<file path="config.mk">
export PLATFORM = asap7
export DESIGN_NAME = seq_detector_param
export DESIGN_NICKNAME = d
export VERILOG_FILES = /design/src/rtl/seq_detector_param.sv
export SDC_FILE = /design/constraint.sdc
export NUM_CORES = 1
export LEC_CHECK = 0
export ABC_AREA = 1
export BUFFER_PORTS_ARGS = -buffer_cell BUFx3_ASAP7_75t_R
export CORE_MARGIN = 0.5
export CORE_UTILIZATION = 49
export CORNER = TC
export CTS_CLUSTER_DIAMETER = 30
export DETAILED_ROUTE_END_ITERATION = 8
export PLACE_DENSITY = 0.77
export SYNTH_ARGS = -nofsm -noshare
export SYNTH_HDL_FRONTEND = slang
export SYNTH_SLANG_ARGS = --single-unit
</file>
<file path="constraint.sdc">
# times in ps, capacitances in fF
create_clock -name clk -period 435 [get_ports clk]
set_clock_uncertainty 15 [all_clocks]
set_input_delay 87 -clock clk [delete_from_list [all_inputs] [get_ports clk]]
set_output_delay 87 -clock clk [all_outputs]
set_load 2 [all_outputs]
</file>
<file path="src/rtl/seq_detector_param.sv">
// Parametrised Mealy serial-pattern detector with KMP fallback, overlap mode and saturating match counter.
// seq_detected is combinational (zero latency); seq_detected_q and match_count follow one cycle later.
module seq_detector_param #(
  parameter int                     PATTERN_LEN = 5,
  parameter logic [PATTERN_LEN-1:0] PATTERN     = 5'b10101,
  parameter int                     COUNT_W     = 8
) (
  input  logic                           clk,
  input  logic                           reset,
  input  logic                           din,
  input  logic                           din_valid,
  input  logic                           overlap,
  input  logic                           count_clr,
  output logic                           seq_detected,
  output logic                           seq_detected_q,
  output logic [$clog2(PATTERN_LEN+1)-1:0] match_len,
  output logic [COUNT_W-1:0]             match_count
);

  localparam int SW = $clog2(PATTERN_LEN+1);

  generate
    if (PATTERN_LEN < 2 || PATTERN_LEN > 16) begin : g_bad_len
      $error("seq_detector_param: PATTERN_LEN must be within 2..16");
    end
  endgenerate

  // Bit i of the pattern in arrival order (i = 0 is received first).
  function automatic logic pbit(input int i);
    return PATTERN[PATTERN_LEN-1-i];
  endfunction

  // Mismatch target per state: longest pattern prefix that ends the matched bits plus the complement of E.
  function automatic logic [16*5-1:0] calc_fail();
    logic [16*5-1:0] tbl;
    int              best;
    int              j;
    logic            ok;
    logic            tbit;
    tbl = '0;
    for (int s = 0; s < PATTERN_LEN; s++) begin
      best = 0;
      for (int k = 1; k <= s; k++) begin
        ok = 1'b1;
        for (int i = 0; i < k; i++) begin
          j    = s + 1 - k + i;
          tbit = (j == s) ? ~pbit(s) : pbit(j);
          if (tbit != pbit(i)) ok = 1'b0;
        end
        if (ok) best = k;
      end
      tbl[s*5 +: 5] = 5'(best);
    end
    return tbl;
  endfunction

  function automatic int calc_border();
    int   best;
    logic ok;
    best = 0;
    for (int k = 1; k < PATTERN_LEN; k++) begin
      ok = 1'b1;
      for (int i = 0; i < k; i++) begin
        if (pbit(i) != pbit(PATTERN_LEN - k + i)) ok = 1'b0;
      end
      if (ok) best = k;
    end
    return best;
  endfunction

  localparam logic [16*5-1:0] FAIL_TBL = calc_fail();
  localparam logic [SW-1:0]   BORDER_S = SW'(calc_border());
  localparam logic [SW-1:0]   LAST_S   = SW'(PATTERN_LEN-1);

  logic [SW-1:0]      s_q, s_d;
  logic               det_q;
  logic [COUNT_W-1:0] cnt_q, cnt_d;
  logic               e_bit;
  logic               hit;
  logic               last;
  logic               det;

  assign e_bit = PATTERN[LAST_S - s_q];
  assign hit   = (din == e_bit);
  assign last  = (s_q == LAST_S);
  assign det   = din_valid & ~reset & last & hit;

  always_comb begin
    s_d = s_q;
    if (din_valid) begin
      if (hit) begin
        if (last) s_d = overlap ? BORDER_S : '0;
        else      s_d = s_q + 1'b1;
      end else begin
        s_d = FAIL_TBL[int'(s_q)*5 +: SW];
      end
    end
  end

  // A clear coinciding with a detection still records that detection.
  always_comb begin
    cnt_d = cnt_q;
    if (det) begin
      if (count_clr)       cnt_d = COUNT_W'(1);
      else if (cnt_q != '1) cnt_d = cnt_q + 1'b1;
    end else if (count_clr) begin
      cnt_d = '0;
    end
  end

  always_ff @(posedge clk) begin
    if (reset) begin
      s_q   <= '0;
      det_q <= 1'b0;
      cnt_q <= '0;
    end else begin
      s_q   <= s_d;
      det_q <= det;
      cnt_q <= cnt_d;
    end
  end

  assign seq_detected   = det;
  assign seq_detected_q = det_q;
  assign match_len      = s_q;
  assign match_count    = cnt_q;

endmodule
</file>
<file path="asap7_excerpts/config.mk">
# Excerpt of asap7/config.mk
# The design's config.mk overrides what is set with ?=.
export DONT_USE_CELLS          = *x1p*_ASAP7* *xp*_ASAP7*
export DONT_USE_CELLS          += SDF* ICG*
export IO_PLACER_H             ?= M4
export IO_PLACER_V             ?= M5
export PLACE_DENSITY ?= 0.60
export MIN_ROUTING_LAYER       ?= M2
export MIN_CLK_ROUTING_LAYER   ?= M4
export MAX_ROUTING_LAYER       ?= M7
</file>
<file path="asap7_excerpts/tech.lef">
# Excerpt of asap7/lef/asap7_tech_1x_201209.lef
LAYER M2
  TYPE ROUTING ;
  DIRECTION HORIZONTAL ;
  WIDTH 0.018 ;
  PITCH 0.045 0.036 ;
END M2
LAYER M3
  TYPE ROUTING ;
  DIRECTION VERTICAL ;
  PITCH 0.036 ;
  WIDTH 0.018 ;
END M3
LAYER M4
  TYPE ROUTING ;
  DIRECTION HORIZONTAL ;
  PITCH 0.048 ;
  WIDTH 0.024 ;
END M4
LAYER M5
  TYPE ROUTING ;
  DIRECTION VERTICAL ;
  PITCH 0.048 ;
  WIDTH 0.024 ;
END M5
LAYER M6
  TYPE ROUTING ;
  DIRECTION HORIZONTAL ;
  PITCH 0.064 ;
  WIDTH 0.032 ;
END M6
LAYER M7
  TYPE ROUTING ;
  DIRECTION VERTICAL ;
  PITCH 0.064 ;
  WIDTH 0.032 ;
  TYPE ROUTING ;
  DIRECTION VERTICAL ;
END M7
# Excerpt of asap7/lef/asap7sc7p5t_28_R_1x_220121a.lef
SITE asap7sc7p5t
  CLASS CORE ;
  SIZE 0.054 BY 0.270 ;
END asap7sc7p5t
</file>
<file path="asap7_excerpts/setRC.tcl">
# Excerpt of asap7/setRC.tcl
# kohm/um and fF/um, for estimates until the routed wires are extracted.
set_layer_rc -layer M2 -resistance 4.62311E-02 -capacitance 1.84542E-01
set_layer_rc -layer M3 -resistance 3.63251E-02 -capacitance 1.53955E-01
set_layer_rc -layer M4 -resistance 2.03083E-02 -capacitance 1.89434E-01
set_layer_rc -layer M5 -resistance 1.93005E-02 -capacitance 1.71593E-01
set_layer_rc -layer M6 -resistance 1.18619E-02 -capacitance 1.76146E-01
set_layer_rc -layer M7 -resistance 1.25311E-02 -capacitance 1.47030E-01
set_wire_rc -signal -resistance 3.23151E-02 -capacitance 1.73323E-01
set_wire_rc -clock -resistance 5.13971E-02 -capacitance 1.44549E-01
</file>
<file path="asap7_excerpts/cells.lib">
/* Excerpt of the cell library that the flow read, with its values unchanged. Cells: for some kinds
   of gate, the type with the most instances after synthesis (run 1). It also covers part of the
   worst setup path after layout (run 1). Some of that path's arcs have their delay table, in full.
   Further tables are examples, with their first few index points only. All files have the units and
   conditions of the first. Everything else is left out. */
/* asap7/lib/NLDM/asap7sc7p5t_INVBUF_RVT_TT_nldm_220122.lib.gz */
library (asap7sc7p5t_INVBUF_RVT_TT_nldm_211120) {
  delay_model : table_lookup;
  capacitive_load_unit (1,ff);
  leakage_power_unit : "1pW";
  time_unit : "1ps";
  voltage_unit : "1V";
  input_threshold_pct_fall : 50;
  input_threshold_pct_rise : 50;
  nom_temperature : 25;
  nom_voltage : 0.7;
  output_threshold_pct_fall : 50;
  output_threshold_pct_rise : 50;
  slew_lower_threshold_pct_fall : 10;
  slew_lower_threshold_pct_rise : 10;
  slew_upper_threshold_pct_fall : 90;
  slew_upper_threshold_pct_rise : 90;
  operating_conditions (PVT_0P7V_25C) {
    process : 1;
    temperature : 25;
    voltage : 0.7;
  }
  cell (INVx1_ASAP7_75t_R) {
    area : 0.04374;
    leakage_power () {
      value : 51.1588;
    }
    pin (Y) {
      direction : output;
      function : "!A";
    }
    pin (A) {
      direction : input;
      capacitance : 0.619928;
    }
  }
}
/* asap7/lib/NLDM/asap7sc7p5t_SEQ_RVT_TT_nldm_220123.lib */
library (asap7sc7p5t_SEQ_RVT_TT_nldm_220123) {
  lu_table_template (delay_template_7x7) {
    variable_1 : input_net_transition;
    variable_2 : total_output_net_capacitance;
  }
  power_lut_template (passive_power_template_7x1) {
    variable_1 : input_transition_time;
  }
  cell (DFFHQNx1_ASAP7_75t_R) {
    area : 0.2916;
    leakage_power () {
      value : 229.737;
    }
    pin (QN) {
      direction : output;
      function : "IQN";
      timing () {
        related_pin : "CLK";
        timing_sense : non_unate;
        timing_type : rising_edge;
        cell_fall (delay_template_7x7) {
          index_1 ("5, 10, 20, 40, 80, 160, 320");
          index_2 ("0.72, 1.44, 2.88, 5.76, 11.52, 23.04, 46.08");
          values ( \
            "45.3965, 50.6291, 58.9449, 71.3712, 92.0028, 130.155, 205.035", \
            "47.1353, 52.3665, 60.6831, 73.1098, 93.7363, 131.906, 206.78", \
            "50.4067, 55.6394, 63.9543, 76.3841, 97.0178, 135.181, 210.049", \
            "56.0443, 61.2689, 69.5821, 82.014, 102.663, 140.816, 215.688", \
            "63.7522, 69.0054, 77.3232, 89.7627, 110.403, 148.556, 223.446", \
            "74.2208, 79.4393, 87.7537, 100.194, 120.85, 159.017, 233.905", \
            "88.24, 93.4425, 101.744, 114.199, 134.848, 173.039, 247.907" \
          );
        }
      }
    }
    pin (CLK) {
      direction : input;
      capacitance : 0.474736;
      internal_power () {
        when : "(!D * !QN)";
        fall_power (passive_power_template_7x1) {
          index_1 ("5, 10, 20");
          values ( \
            "0.573837, 0.570405, 0.564506" \
          );
        }
      }
    }
    pin (D) {
      direction : input;
      capacitance : 0.558822;
    }
    ff (IQN,IQNN) {
      clocked_on : "CLK";
      next_state : "!D";
    }
  }
}
/* asap7/lib/NLDM/asap7sc7p5t_SIMPLE_RVT_TT_nldm_211120.lib.gz */
library (asap7sc7p5t_SIMPLE_RVT_TT_nldm_211120) {
  lu_table_template (delay_template_7x7_x1) {
    variable_1 : input_net_transition;
    variable_2 : total_output_net_capacitance;
  }
  power_lut_template (power_template_7x7_x1) {
    variable_1 : input_transition_time;
    variable_2 : total_output_net_capacitance;
  }
  cell (NAND2x1_ASAP7_75t_R) {
    area : 0.08748;
    leakage_power () {
      value : 91.2355;
    }
    pin (Y) {
      direction : output;
      function : "(!A) + (!B)";
      internal_power () {
        related_pin : "B";
        rise_power (power_template_7x7_x1) {
          index_1 ("5, 10");
          index_2 ("0.72, 1.44");
          values ( \
            "0.193895, 0.201608", \
            "0.186267, 0.19231" \
          );
        }
      }
    }
    pin (A) {
      direction : input;
      capacitance : 0.990183;
    }
    pin (B) {
      direction : input;
      capacitance : 0.990331;
    }
  }
  cell (NAND2x2_ASAP7_75t_R) {
    area : 0.1458;
    pin (Y) {
      direction : output;
      function : "(!A) + (!B)";
      timing () {
        related_pin : "B";
        timing_sense : negative_unate;
        timing_type : combinational;
        cell_rise (delay_template_7x7_x1) {
          index_1 ("5, 10, 20, 40, 80, 160, 320");
          index_2 ("1.44, 2.88, 5.76, 11.52, 23.04, 46.08, 92.16");
          values ( \
            "8.55846, 11.6375, 17.5814, 29.141, 52.0179, 97.6616, 188.907", \
            "10.295, 13.3457, 19.2224, 30.8196, 53.7091, 99.3381, 190.594", \
            "13.4508, 16.9193, 22.8014, 34.3481, 57.3793, 103.087, 194.19", \
            "17.9853, 22.6464, 30.0821, 42.0118, 64.8345, 110.384, 201.503", \
            "24.4276, 30.8978, 40.9095, 56.0028, 79.8764, 125.16, 216.191", \
            "33.6499, 42.5444, 56.2274, 77.4247, 108.551, 155.981, 247.081", \
            "47.8284, 59.1631, 78.1231, 107.036, 149.713, 212.42, 307.624" \
          );
        }
      }
    }
    pin (A) {
      direction : input;
      capacitance : 1.92205;
    }
    pin (B) {
      direction : input;
      capacitance : 2.03952;
    }
  }
  cell (NOR2x2_ASAP7_75t_R) {
    area : 0.1458;
    pin (Y) {
      direction : output;
      function : "(!A * !B)";
      timing () {
        related_pin : "A";
        timing_sense : negative_unate;
        timing_type : combinational;
        cell_fall (delay_template_7x7_x1) {
          index_1 ("5, 10, 20, 40, 80, 160, 320");
          index_2 ("1.44, 2.88, 5.76, 11.52, 23.04, 46.08, 92.16");
          values ( \
            "8.76278, 11.2455, 16.0231, 25.4734, 44.2764, 81.7924, 156.787", \
            "10.4477, 12.9059, 17.7242, 27.2258, 45.9804, 83.4659, 158.431", \
            "13.5865, 16.426, 21.2654, 30.7164, 49.3939, 86.9304, 161.945", \
            "18.053, 21.9103, 27.9938, 37.7915, 56.8479, 94.0475, 168.771", \
            "24.284, 29.2631, 37.7358, 50.7992, 71.1425, 108.77, 183.167", \
            "32.8852, 39.7277, 51.1371, 69.0059, 96.1744, 137.75, 212.391", \
            "44.9719, 53.9471, 69.1675, 93.7369, 130.099, 186.405, 269.296" \
          );
        }
      }
    }
    pin (A) {
      direction : input;
      capacitance : 1.93079;
    }
    pin (B) {
      direction : input;
      capacitance : 2.05083;
    }
  }
}
</file>
The excerpt's cells in the synthesized netlist (run 1)
{"lib_cell": "INVx1", "n": 21, "total_area_um2": 0.919}
{"lib_cell": "DFFHQNx1", "n": 13, "total_area_um2": 3.791}
{"lib_cell": "NAND2x1", "n": 13, "total_area_um2": 1.137}
{"lib_cell": "NAND2x2", "n": 3, "total_area_um2": 0.437}
{"lib_cell": "NOR2x2", "n": 1, "total_area_um2": 0.146}
{"lib_cell": "other types (16)", "n": 51, "total_area_um2": 5.497}
{"lib_cell": "all cells", "n": 102, "total_area_um2": 11.926}

Slew, load and delay along the final worst setup path (run 1)
Extracted parasitics: loads include the wires, and delays are computed at the effective capacitance, not at the whole load.
{"block": "layout_path_start", "path_kind": "flip-flop to output port", "launch_clk_at_ps": 41.1}
{"lib_cell": "DFFHQNx1", "arc": "CLK to QN", "edges": "rise to fall", "wire_delay_in_ps": 0.0, "input_slew_ps": 23.6, "fanout": 2, "output_load_fF": 5.27, "cell_delay_ps": 75.1, "t_out_ps": 116.2}
{"lib_cell": "NAND2x2", "arc": "A to Y", "edges": "fall to rise", "wire_delay_in_ps": 0.4, "input_slew_ps": 52.0, "fanout": 3, "output_load_fF": 2.84, "cell_delay_ps": 27.9, "t_out_ps": 144.5}
{"lib_cell": "NOR2x1", "arc": "B to Y", "edges": "rise to fall", "wire_delay_in_ps": 0.1, "input_slew_ps": 28.6, "fanout": 4, "output_load_fF": 5.13, "cell_delay_ps": 30.1, "t_out_ps": 174.7}
{"lib_cell": "NAND2x2", "arc": "B to Y", "edges": "fall to rise", "wire_delay_in_ps": 0.2, "input_slew_ps": 50.1, "fanout": 2, "output_load_fF": 2.94, "cell_delay_ps": 24.8, "t_out_ps": 199.8}
{"lib_cell": "NOR2x2", "arc": "A to Y", "edges": "rise to fall", "wire_delay_in_ps": 0.2, "input_slew_ps": 26.8, "fanout": 5, "output_load_fF": 6.43, "cell_delay_ps": 24.4, "t_out_ps": 224.4}
{"lib_cell": "BUFx3", "arc": "A to Y", "edges": "fall to fall", "wire_delay_in_ps": 0.7, "input_slew_ps": 30.4, "fanout": 1, "output_load_fF": 2.10, "cell_delay_ps": 26.2, "t_out_ps": 251.4}
{"block": "layout_capture", "t_arrival_ps": 251.6, "t_required_ps": 333.0, "slack_ps": 81.4}

==> results of run 1 <==
## layout make-up
cell class	count	area share, %
multi-input combinational	64	46.8
clock buffer	4	1.97
inverter	24	7.80
tap	36	7.11
timing repair buffer	18	10.7
sequential	13	25.7
## cell usage after synthesis (all sizes together)
cell type	count
INV	24
NAND2	16
DFFHQN	13
NOR2	12
AOI21	11
OAI21	10
AND2	3
OA21	3
AO21	2
NAND3	2
AOI22	1
BUF	1
NOR3	1
OR3	1
XNOR2	1
XOR2	1
## critical path, delay by kind of cell (launching register included)
| kind | cells | cell delay [ps] |
|---|---|---|
| simple gates | 4 | 107 |
| flops | 1 | 75 |
| buf+inv | 1 | 26 |
## stage by stage
step	power, mW	worst slack, ps	hold WS, ps	utilization (%)
6_report	0.0698	81.4	40.5	62.5
5_1_grt	0.0718	72.9	39.8	62.5
4_1_cts	0.0703	82.3	40.1	62.5
3_5_place_dp	0.0504	116	43.0	61.3
3_3_place_gp	0.0503	118	42.4	61.3
2_1_floorplan	0.0477	158	40.7	-
## placed cells by master, fill, tap and decap left out, types with 3 or more instances in the layout
cell type  synthesis  routed
AND2x2             3       3
AOI21x1           11      11
BUFx2              1       4
BUFx3              0      18
DFFHQNx1          13      13
INVx1             21      21
NAND2x1           13      13
NAND2x2            3       3
NOR2x1            11      11
OA21x2             3       3
OAI21x1           10      10
## cells by family after synthesis
| kind of cell | after synthesis |
|---|---|
| and+or+nand+nor | 35 |
| AOI/OAI and AO/OA | 27 |
| buffers and inverters | 25 |
| DFF | 13 |
| xor gates and xnor gates | 2 |
## power groups by stage
| stage | combinational, mW | sequential [mW] | clock, mW |
|---|---|---|---|
| after global routing | 0.0126 | 0.0369 | 0.0223 |
| after floorplan | 0.00944 | 0.0383 | 0 |
| final | 0.0120 | 0.0369 | 0.0209 |
| after CTS | 0.0121 | 0.0368 | 0.0213 |
| after detailed placement | 0.0121 | 0.0384 | 0 |
| after global placement | 0.0120 | 0.0384 | 0 |
## path summary, 6_finish.rpt
kind / startpoint / endpoint / slack [ps] / cells past startpoint
setup / recovery: match_len[0] / seq_detected / 81 / 5
hold / removal: reset / match_count[0] / 41 / 2
setup reg to reg: match_len[0] / match_count[3] / 158 / 8
hold reg to reg: match_count[3] / match_count[3] / 42 / 1
## state kept, by name, summed over array words and instances, names as in the netlist, named ones only
name            cells
match_len           3
match_count         8
seq_detected_q      1
## layer usage
layer | GRT usage [%] | wire (µm)
M2 | 17.4 | 80
M3 | 11.2 | 73
M4 | 2.69 | 10
M5 | 3.66 | 9
M6 | 0 | 0
M7 | 0 | 0
==> flow_metrics.tcl, run 1 <==
set metrics [dict create \
    rsz0062_at_grt "false" \
    cts_sinks 13 \
    dieHeight_um 5.93 \
    crit_top_cell "NAND2x2" \
    powerDensity_nw_per_um2 4730 \
    final_area_um2 14.8 \
    synth_comb_area_leader "simple AND/OR/NAND/NOR gates" \
    cp-end-kind "output port" \
    synth_xor_area_share_pct 2.69 \
    clk_pin_slew_ps 25 \
    fin_cells 159 \
    portBuffers 18 \
    status "complete, no violations" \
    grt_pass1_wl_um 308 \
    crit_slowest_cell "DFFHQNx1" \
    multiInputGateArea_um2 6.91 \
    slowest_delay_ps 75 \
    clockPowerShare_pct 30.0 \
    synth-simple-area-share_pct 29.5 \
    clockBufferDepth 2 \
    crit_required_ps 333 \
    hold_class "in2reg" \
    cts_buffers 3 \
    area_delta_synth_final_pct 23.8 \
    drc 0 \
    grt_use_total_pct 7.00 \
    seq_area_frac_synth_pct 31.8 \
    cts_hold_buf 0 \
    first_pass_iters 2 \
    synth_fa_ha_area_share_pct 0 \
    core_um2 23.6 \
    synth_top_cell_area_share_pct 31.8 \
    drive_gt1_share_pct 30.1 \
    final_nets 130 \
    dpl_cell_area_um2 14.5 \
    slew_headroom_pct 73.3 \
    routed_wl_um 172 \
    dp.cells 155 \
    p_comb_share_pct 17.2 \
    cp.arrival_ps 252 \
    path_max_fanout 5 \
    fmax_mhz 2830 \
    gp_congestion 0.500 \
    clock_latency_ps 42 \
    antenna_left 0 \
    grt_pass1_vias 788 \
    synth_compound_area_share_pct 25.8 \
    grt_max_degree 8 \
    chipWidth_um 5.93 \
    vias 829 \
    cap_violations 0 \
    netlist_area_um2 11.9 \
    drtIter0Drc 3 \
    vdd_drop_max_mv 1.97 \
    p_switching_mw 0.0193 \
    ff_latch_area_um2 3.79 \
    vias_per_cell 5.21 \
    std_cell_rows 18 \
    setup_viol 0 \
    synth.avg_cell_area_um2 0.117 \
    crit_chain "NAND2x2 > NOR2x1 > NAND2x2 > NOR2x2 > BUFx3" \
    period_share_pct 81.3 \
    p_int_mw 0.0505 \
    cts_tree "built" \
    hpwl_um 140 \
    synth.area.top_cells "DFFHQNx1, AOI21x1, OAI21x1" \
    start_util_pct 50.5 \
    fin_crit_ps 354 \
    synth_top_cell_by_area "DFFHQNx1" \
    setup.worst_path.class "reg2out" \
    slew_violations 0 \
    post-cts-setup-buffers 0 \
    tns_ps 0 \
    cts-htree-levels 1 \
    io_pins 19 \
    p_leak_nw 12.8 \
    ys_warn_count 1 \
    cts_resized 0 \
    antenna_cells 0 \
    die_area_um2 35.2 \
    syn-num-nets 108 \
    yosysUniqueCellTypes 21 \
    hold_viol 0 \
    wl_per_cell_um 1.08 \
    pwr-share-seq_pct 52.8 \
    cts_root_buf "BUFx2" \
    worst-slew-pin-transition_ps 85.6 \
    grt_remaining_overflow 0 \
    ys_seq_elements 13 \
    netlist_instances 102 \
    start_kind "flip-flop" \
    fillers 134 \
    swShare_pct 27.6 \
]
No activity file was read; power rests on OpenSTA's default activity.
==> inputs of run 2 (changes only) <==
Settings changed: PLACE_DENSITY 0.77 to 0.79.
Clock period 435 ps to 320 ps, I/O delays scaled along.
==> flow_metrics.tcl, run 2 (synthesis results as in run 1) <==
set metrics [dict create \
    chipWidth_um 5.93 \
    routed_wl_um 173 \
    status "complete, no violations" \
    grt_pass1_vias 791 \
    cts_root_buf "BUFx2" \
    io_pins 19 \
    largest_reg_flops 8 \
    die_area_um2 35.2 \
    hold_viol 0 \
    pre_cts_slack_ps 41.1 \
    cp-end-kind "output port" \
    gp_congestion 0.502 \
    cts_tree "built" \
    slew_violations 0 \
    start_util_pct 50.5 \
    setup_viol 0 \
    path_max_fanout 5 \
    fmax_mhz 3270 \
    slew_headroom_pct 72.5 \
    rsz0062_at_grt "false" \
    start_kind "flip-flop" \
    final_area_um2 15.0 \
    slowest_delay_ps 75 \
    fin_crit_ps 306 \
    p_total_mw 0.106 \
    setup.worst_path.class "reg2out" \
    cts-htree-levels 1 \
    powerDensity_nw_per_um2 7060 \
    antenna_left 0 \
    drive_gt1_share_pct 31.5 \
    hpwl_um 137 \
    first_pass_iters 1 \
    portBuffers 18 \
    vdd_drop_max_mv 3.12 \
    cts_hold_buf 0 \
    grt_remaining_overflow 0 \
    crit_slowest_cell "DFFHQNx1" \
    antenna_cells 0 \
    tns_ps 0 \
    crit_required_ps 241 \
    core_um2 23.6 \
    layout_commonest_cell "INVx1" \
    final_nets 131 \
    wl_per_cell_um 1.08 \
    cap_violations 0 \
    worst-slew-pin-transition_ps 87.9 \
    grt_use_total_pct 7.13 \
    cp_num_buf_inv 2 \
    final_cell_mix "INVx1, BUFx3, NAND2x1, DFFHQNx1, AOI21x1" \
    dieHeight_um 5.93 \
    crit_chain "INVx5 > NAND2x2 > XOR2x2 > NOR2x2 > BUFx3" \
    cp.arrival_ps 227 \
    crit_family "flip-flops" \
    cts_sinks 13 \
    period_share_pct 95.6 \
    vias_per_cell 5.33 \
    hold_class "in2reg" \
    cts_buffers 3 \
    grt_pass1_wl_um 311 \
    drtIter0Drc 0 \
    clockBufferDepth 2 \
    drc 0 \
    clk_pin_slew_ps 26 \
    post-route-worst-setup-slack_ps 14.1 \
    area_delta_synth_final_pct 26.2 \
    grt_max_degree 9 \
    dpl_cell_area_um2 14.5 \
    clock_latency_ps 42 \
    p_leak_nw 13.3 \
    std_cell_rows 18 \
    vias 853 \
]
-- run 2: what timing repair did --
action | 4_1_cts | 5_1_grt
setup buffers | 1 | 0
endpoints found under the setup margin | 1 | 0
resized for setup | 1 | 0
-- run 2: path summary, 6_finish.rpt --
path / slack [ps] / depth (start not counted) / endpoint / start
max: 14 / 5 / seq_detected / match_len[0]
min: 17 / 2 / match_len[1] / reset
max reg2reg: 31 / 9 / match_count[4] / match_len[0]
min reg2reg: 42 / 1 / match_count[5] / match_count[5]
-- run 2: worst register-to-register path, stage by stage (launching register included) --
cell,delay [ps]
DFFHQNx1,76
INVx5,18
NAND2x2,15
XOR2x2,36
NOR2x2,14
BUFx3,25
INVx3,10
OAI21x1,35
NAND2x1,18
AOI21x1,14
-- run 2: layout make-up --
class,instances,area (µm²)
inverters,24,1.15
well taps,36,1.05
fillers,142,8.57
repair buffers,19,1.66
clock buffers,4,0.423
multi-input cells,64,6.97
flip-flops and latches,13,3.79
-- run 2: power by group --
part / switching, mW / internal [mW] / total [mW]
Combinational: 0.00956 / 0.00691 / 0.0165
Sequential: 0.00109 / 0.0490 / 0.0501
Clock: 0.0171 / 0.0227 / 0.0397
Total: 0.0277 / 0.0785 / 0.106
-- run 2: stage by stage --
step | util (%) | hold WS [ps] | instances
6_report | 63.7 | 16.5 | 160
3_5_place_dp | 61.3 | 43.0 | 155
2_1_floorplan | - | 40.7 | 102
5_1_grt | 63.7 | 15.2 | 160
3_3_place_gp | 61.3 | 42.1 | 155
4_1_cts | 63.7 | 16.4 | 160
-- run 2: routing by layer --
metal	wire, µm	up-vias	track usage (%)
M1	-	357	-
M2	85	452	18.0
M3	68	29	11.6
M4	8	15	2.08
M5	10	0	4.04
M6	0	0	0
M7	0	-	0
==> inputs of run 3 (changes only) <==
Settings changed: PLACE_DENSITY 0.79 to 0.76.
==> flow_metrics.tcl, run 3 (synthesis results as in run 1) <==
set metrics [dict create \
    status "complete, no violations" \
    whs_path_depth 2 \
    path_max_fanout 5 \
    slew_headroom_pct 73.1 \
    chipWidth_um 5.93 \
    start_util_pct 50.5 \
    post-route-worst-setup-slack_ps 14.4 \
    rr_startpoint "match_len[0]" \
    cts_buffers 3 \
    powerDensity_nw_per_um2 7050 \
    r2r_cells 9 \
    p_int_mw 0.0785 \
    hold_viol 0 \
    p_leak_nw 13.3 \
    grt_remaining_overflow 0 \
    hold_end "match_len[1]" \
    pre_cts_slack_ps 41.4 \
    clk_pin_slew_ps 26 \
    worstReg2RegEnd "match_count[4]" \
    cts_tree "built" \
    wl_per_cell_um 1.06 \
    p_total_mw 0.106 \
    gp_congestion 0.527 \
    p_switching_mw 0.0276 \
    slew_violations 0 \
    drc 0 \
    setup.worst_path.class "reg2out" \
    io_pins 19 \
    core_um2 23.6 \
    first_pass_iters 2 \
    std_cell_rows 18 \
    crit_start "match_len[0]" \
    clockBufferDepth 2 \
    fin_crit_ps 306 \
    grt_pass1_vias 795 \
    hp-start "reset" \
    portBuffers 18 \
    largest_reg_flops 8 \
    cts_root_buf "BUFx2" \
    setup_viol 0 \
    hpwl_um 138 \
    antenna_left 0 \
    routed_wl_um 169 \
    start_kind "flip-flop" \
    crit_required_ps 241 \
    layout_commonest_cell "INVx1" \
    cts_sinks 13 \
    cap_violations 0 \
    period_share_pct 95.5 \
    drive_gt1_share_pct 31.5 \
    grt_use_total_pct 6.94 \
    hold_class "in2reg" \
    final_nets 131 \
    tns_ps 0 \
    cp-end-kind "output port" \
    drtIter0Drc 2 \
    vdd_drop_max_mv 3.24 \
    cts-htree-levels 1 \
    dieHeight_um 5.93 \
    cts_hold_buf 0 \
    worst-slew-pin-transition_ps 86.0 \
    reg2reg_slack_ps 31 \
    die_area_um2 35.2 \
    vias 848 \
    final_cell_mix "INVx1, BUFx3, NAND2x1, DFFHQNx1, AOI21x1" \
    p_comb_share_pct 15.5 \
    grt_max_degree 9 \
    swShare_pct 26.0 \
    pwr-share-seq_pct 47.2 \
    rsz0062_at_grt "false" \
    clock_latency_ps 42 \
    cp.arrival_ps 227 \
    fmax_mhz 3270 \
    grt_pass1_wl_um 303 \
    antenna_cells 0 \
    vias_per_cell 5.30 \
    area_delta_synth_final_pct 26.2 \
    clockPowerShare_pct 37.3 \
]
-- run 3: through the flow --
step | hold WS [ps] | utilization (%) | cells | instance area [µm²]
global route | 15.8 | 63.7 | 160 | 15.0
floorplan | 40.7 | - | 102 | 11.9
finish | 16.7 | 63.7 | 160 | 15.0
detailed placement | 43.0 | 61.3 | 155 | 14.5
CTS | 16.7 | 63.7 | 160 | 15.0
global placement | 42.0 | 61.3 | 155 | 14.5
-- run 3: critical path, cell delays in order, from the launching register on --
cell and delay [ps]:
DFFHQNx1 75, INVx5 20, NAND2x2 12, XOR2x2 42, NOR2x2 13, BUFx3 21
-- run 3: how the worst max path moves through the flow --
stage,endpoint,slack (ps),cells after the start
2_1_floorplan,match_count[1],52,8
3_3_place_gp,seq_detected,42,5
3_5_place_dp,seq_detected,41,5
4_1_cts,seq_detected,13,5
5_1_grt,seq_detected,6,5
6_report,seq_detected,14,5
-- run 3: cell type report --
class / instances / area, µm²
inverter: 24 / 1.15
sequential: 13 / 3.79
multi-input combinational: 64 / 6.97
tap: 36 / 1.05
fill: 113 / 8.57
timing repair buffer: 19 / 1.66
clock buffer: 4 / 0.423
-- run 3: what timing repair did --
action                     4_1_cts  5_1_grt
setup endpoints to repair        1        0
resized for setup                1        0
setup buffers                    1        0
-- run 3: power groups by stage --
stage	sequential (mW)	clock, mW	combinational (mW)
after floorplan	0.0521	0	0.0128
after global placement	0.0521	0	0.0163
after detailed placement	0.0522	0	0.0164
after CTS	0.0501	0.0399	0.0166
after global routing	0.0501	0.0418	0.0172
final	0.0501	0.0396	0.0165
-- run 3: routing by layer --
metal	part of all wire, %	global-route usage (%)	vias up	routed length, µm
M7	0	0	-	0
M2	43	16.9	439	72
M6	0	0	0	0
M3	43	11.5	38	72
M1	-	-	356	-
M4	8.3	2.44	15	14
M5	5.9	3.91	0	10
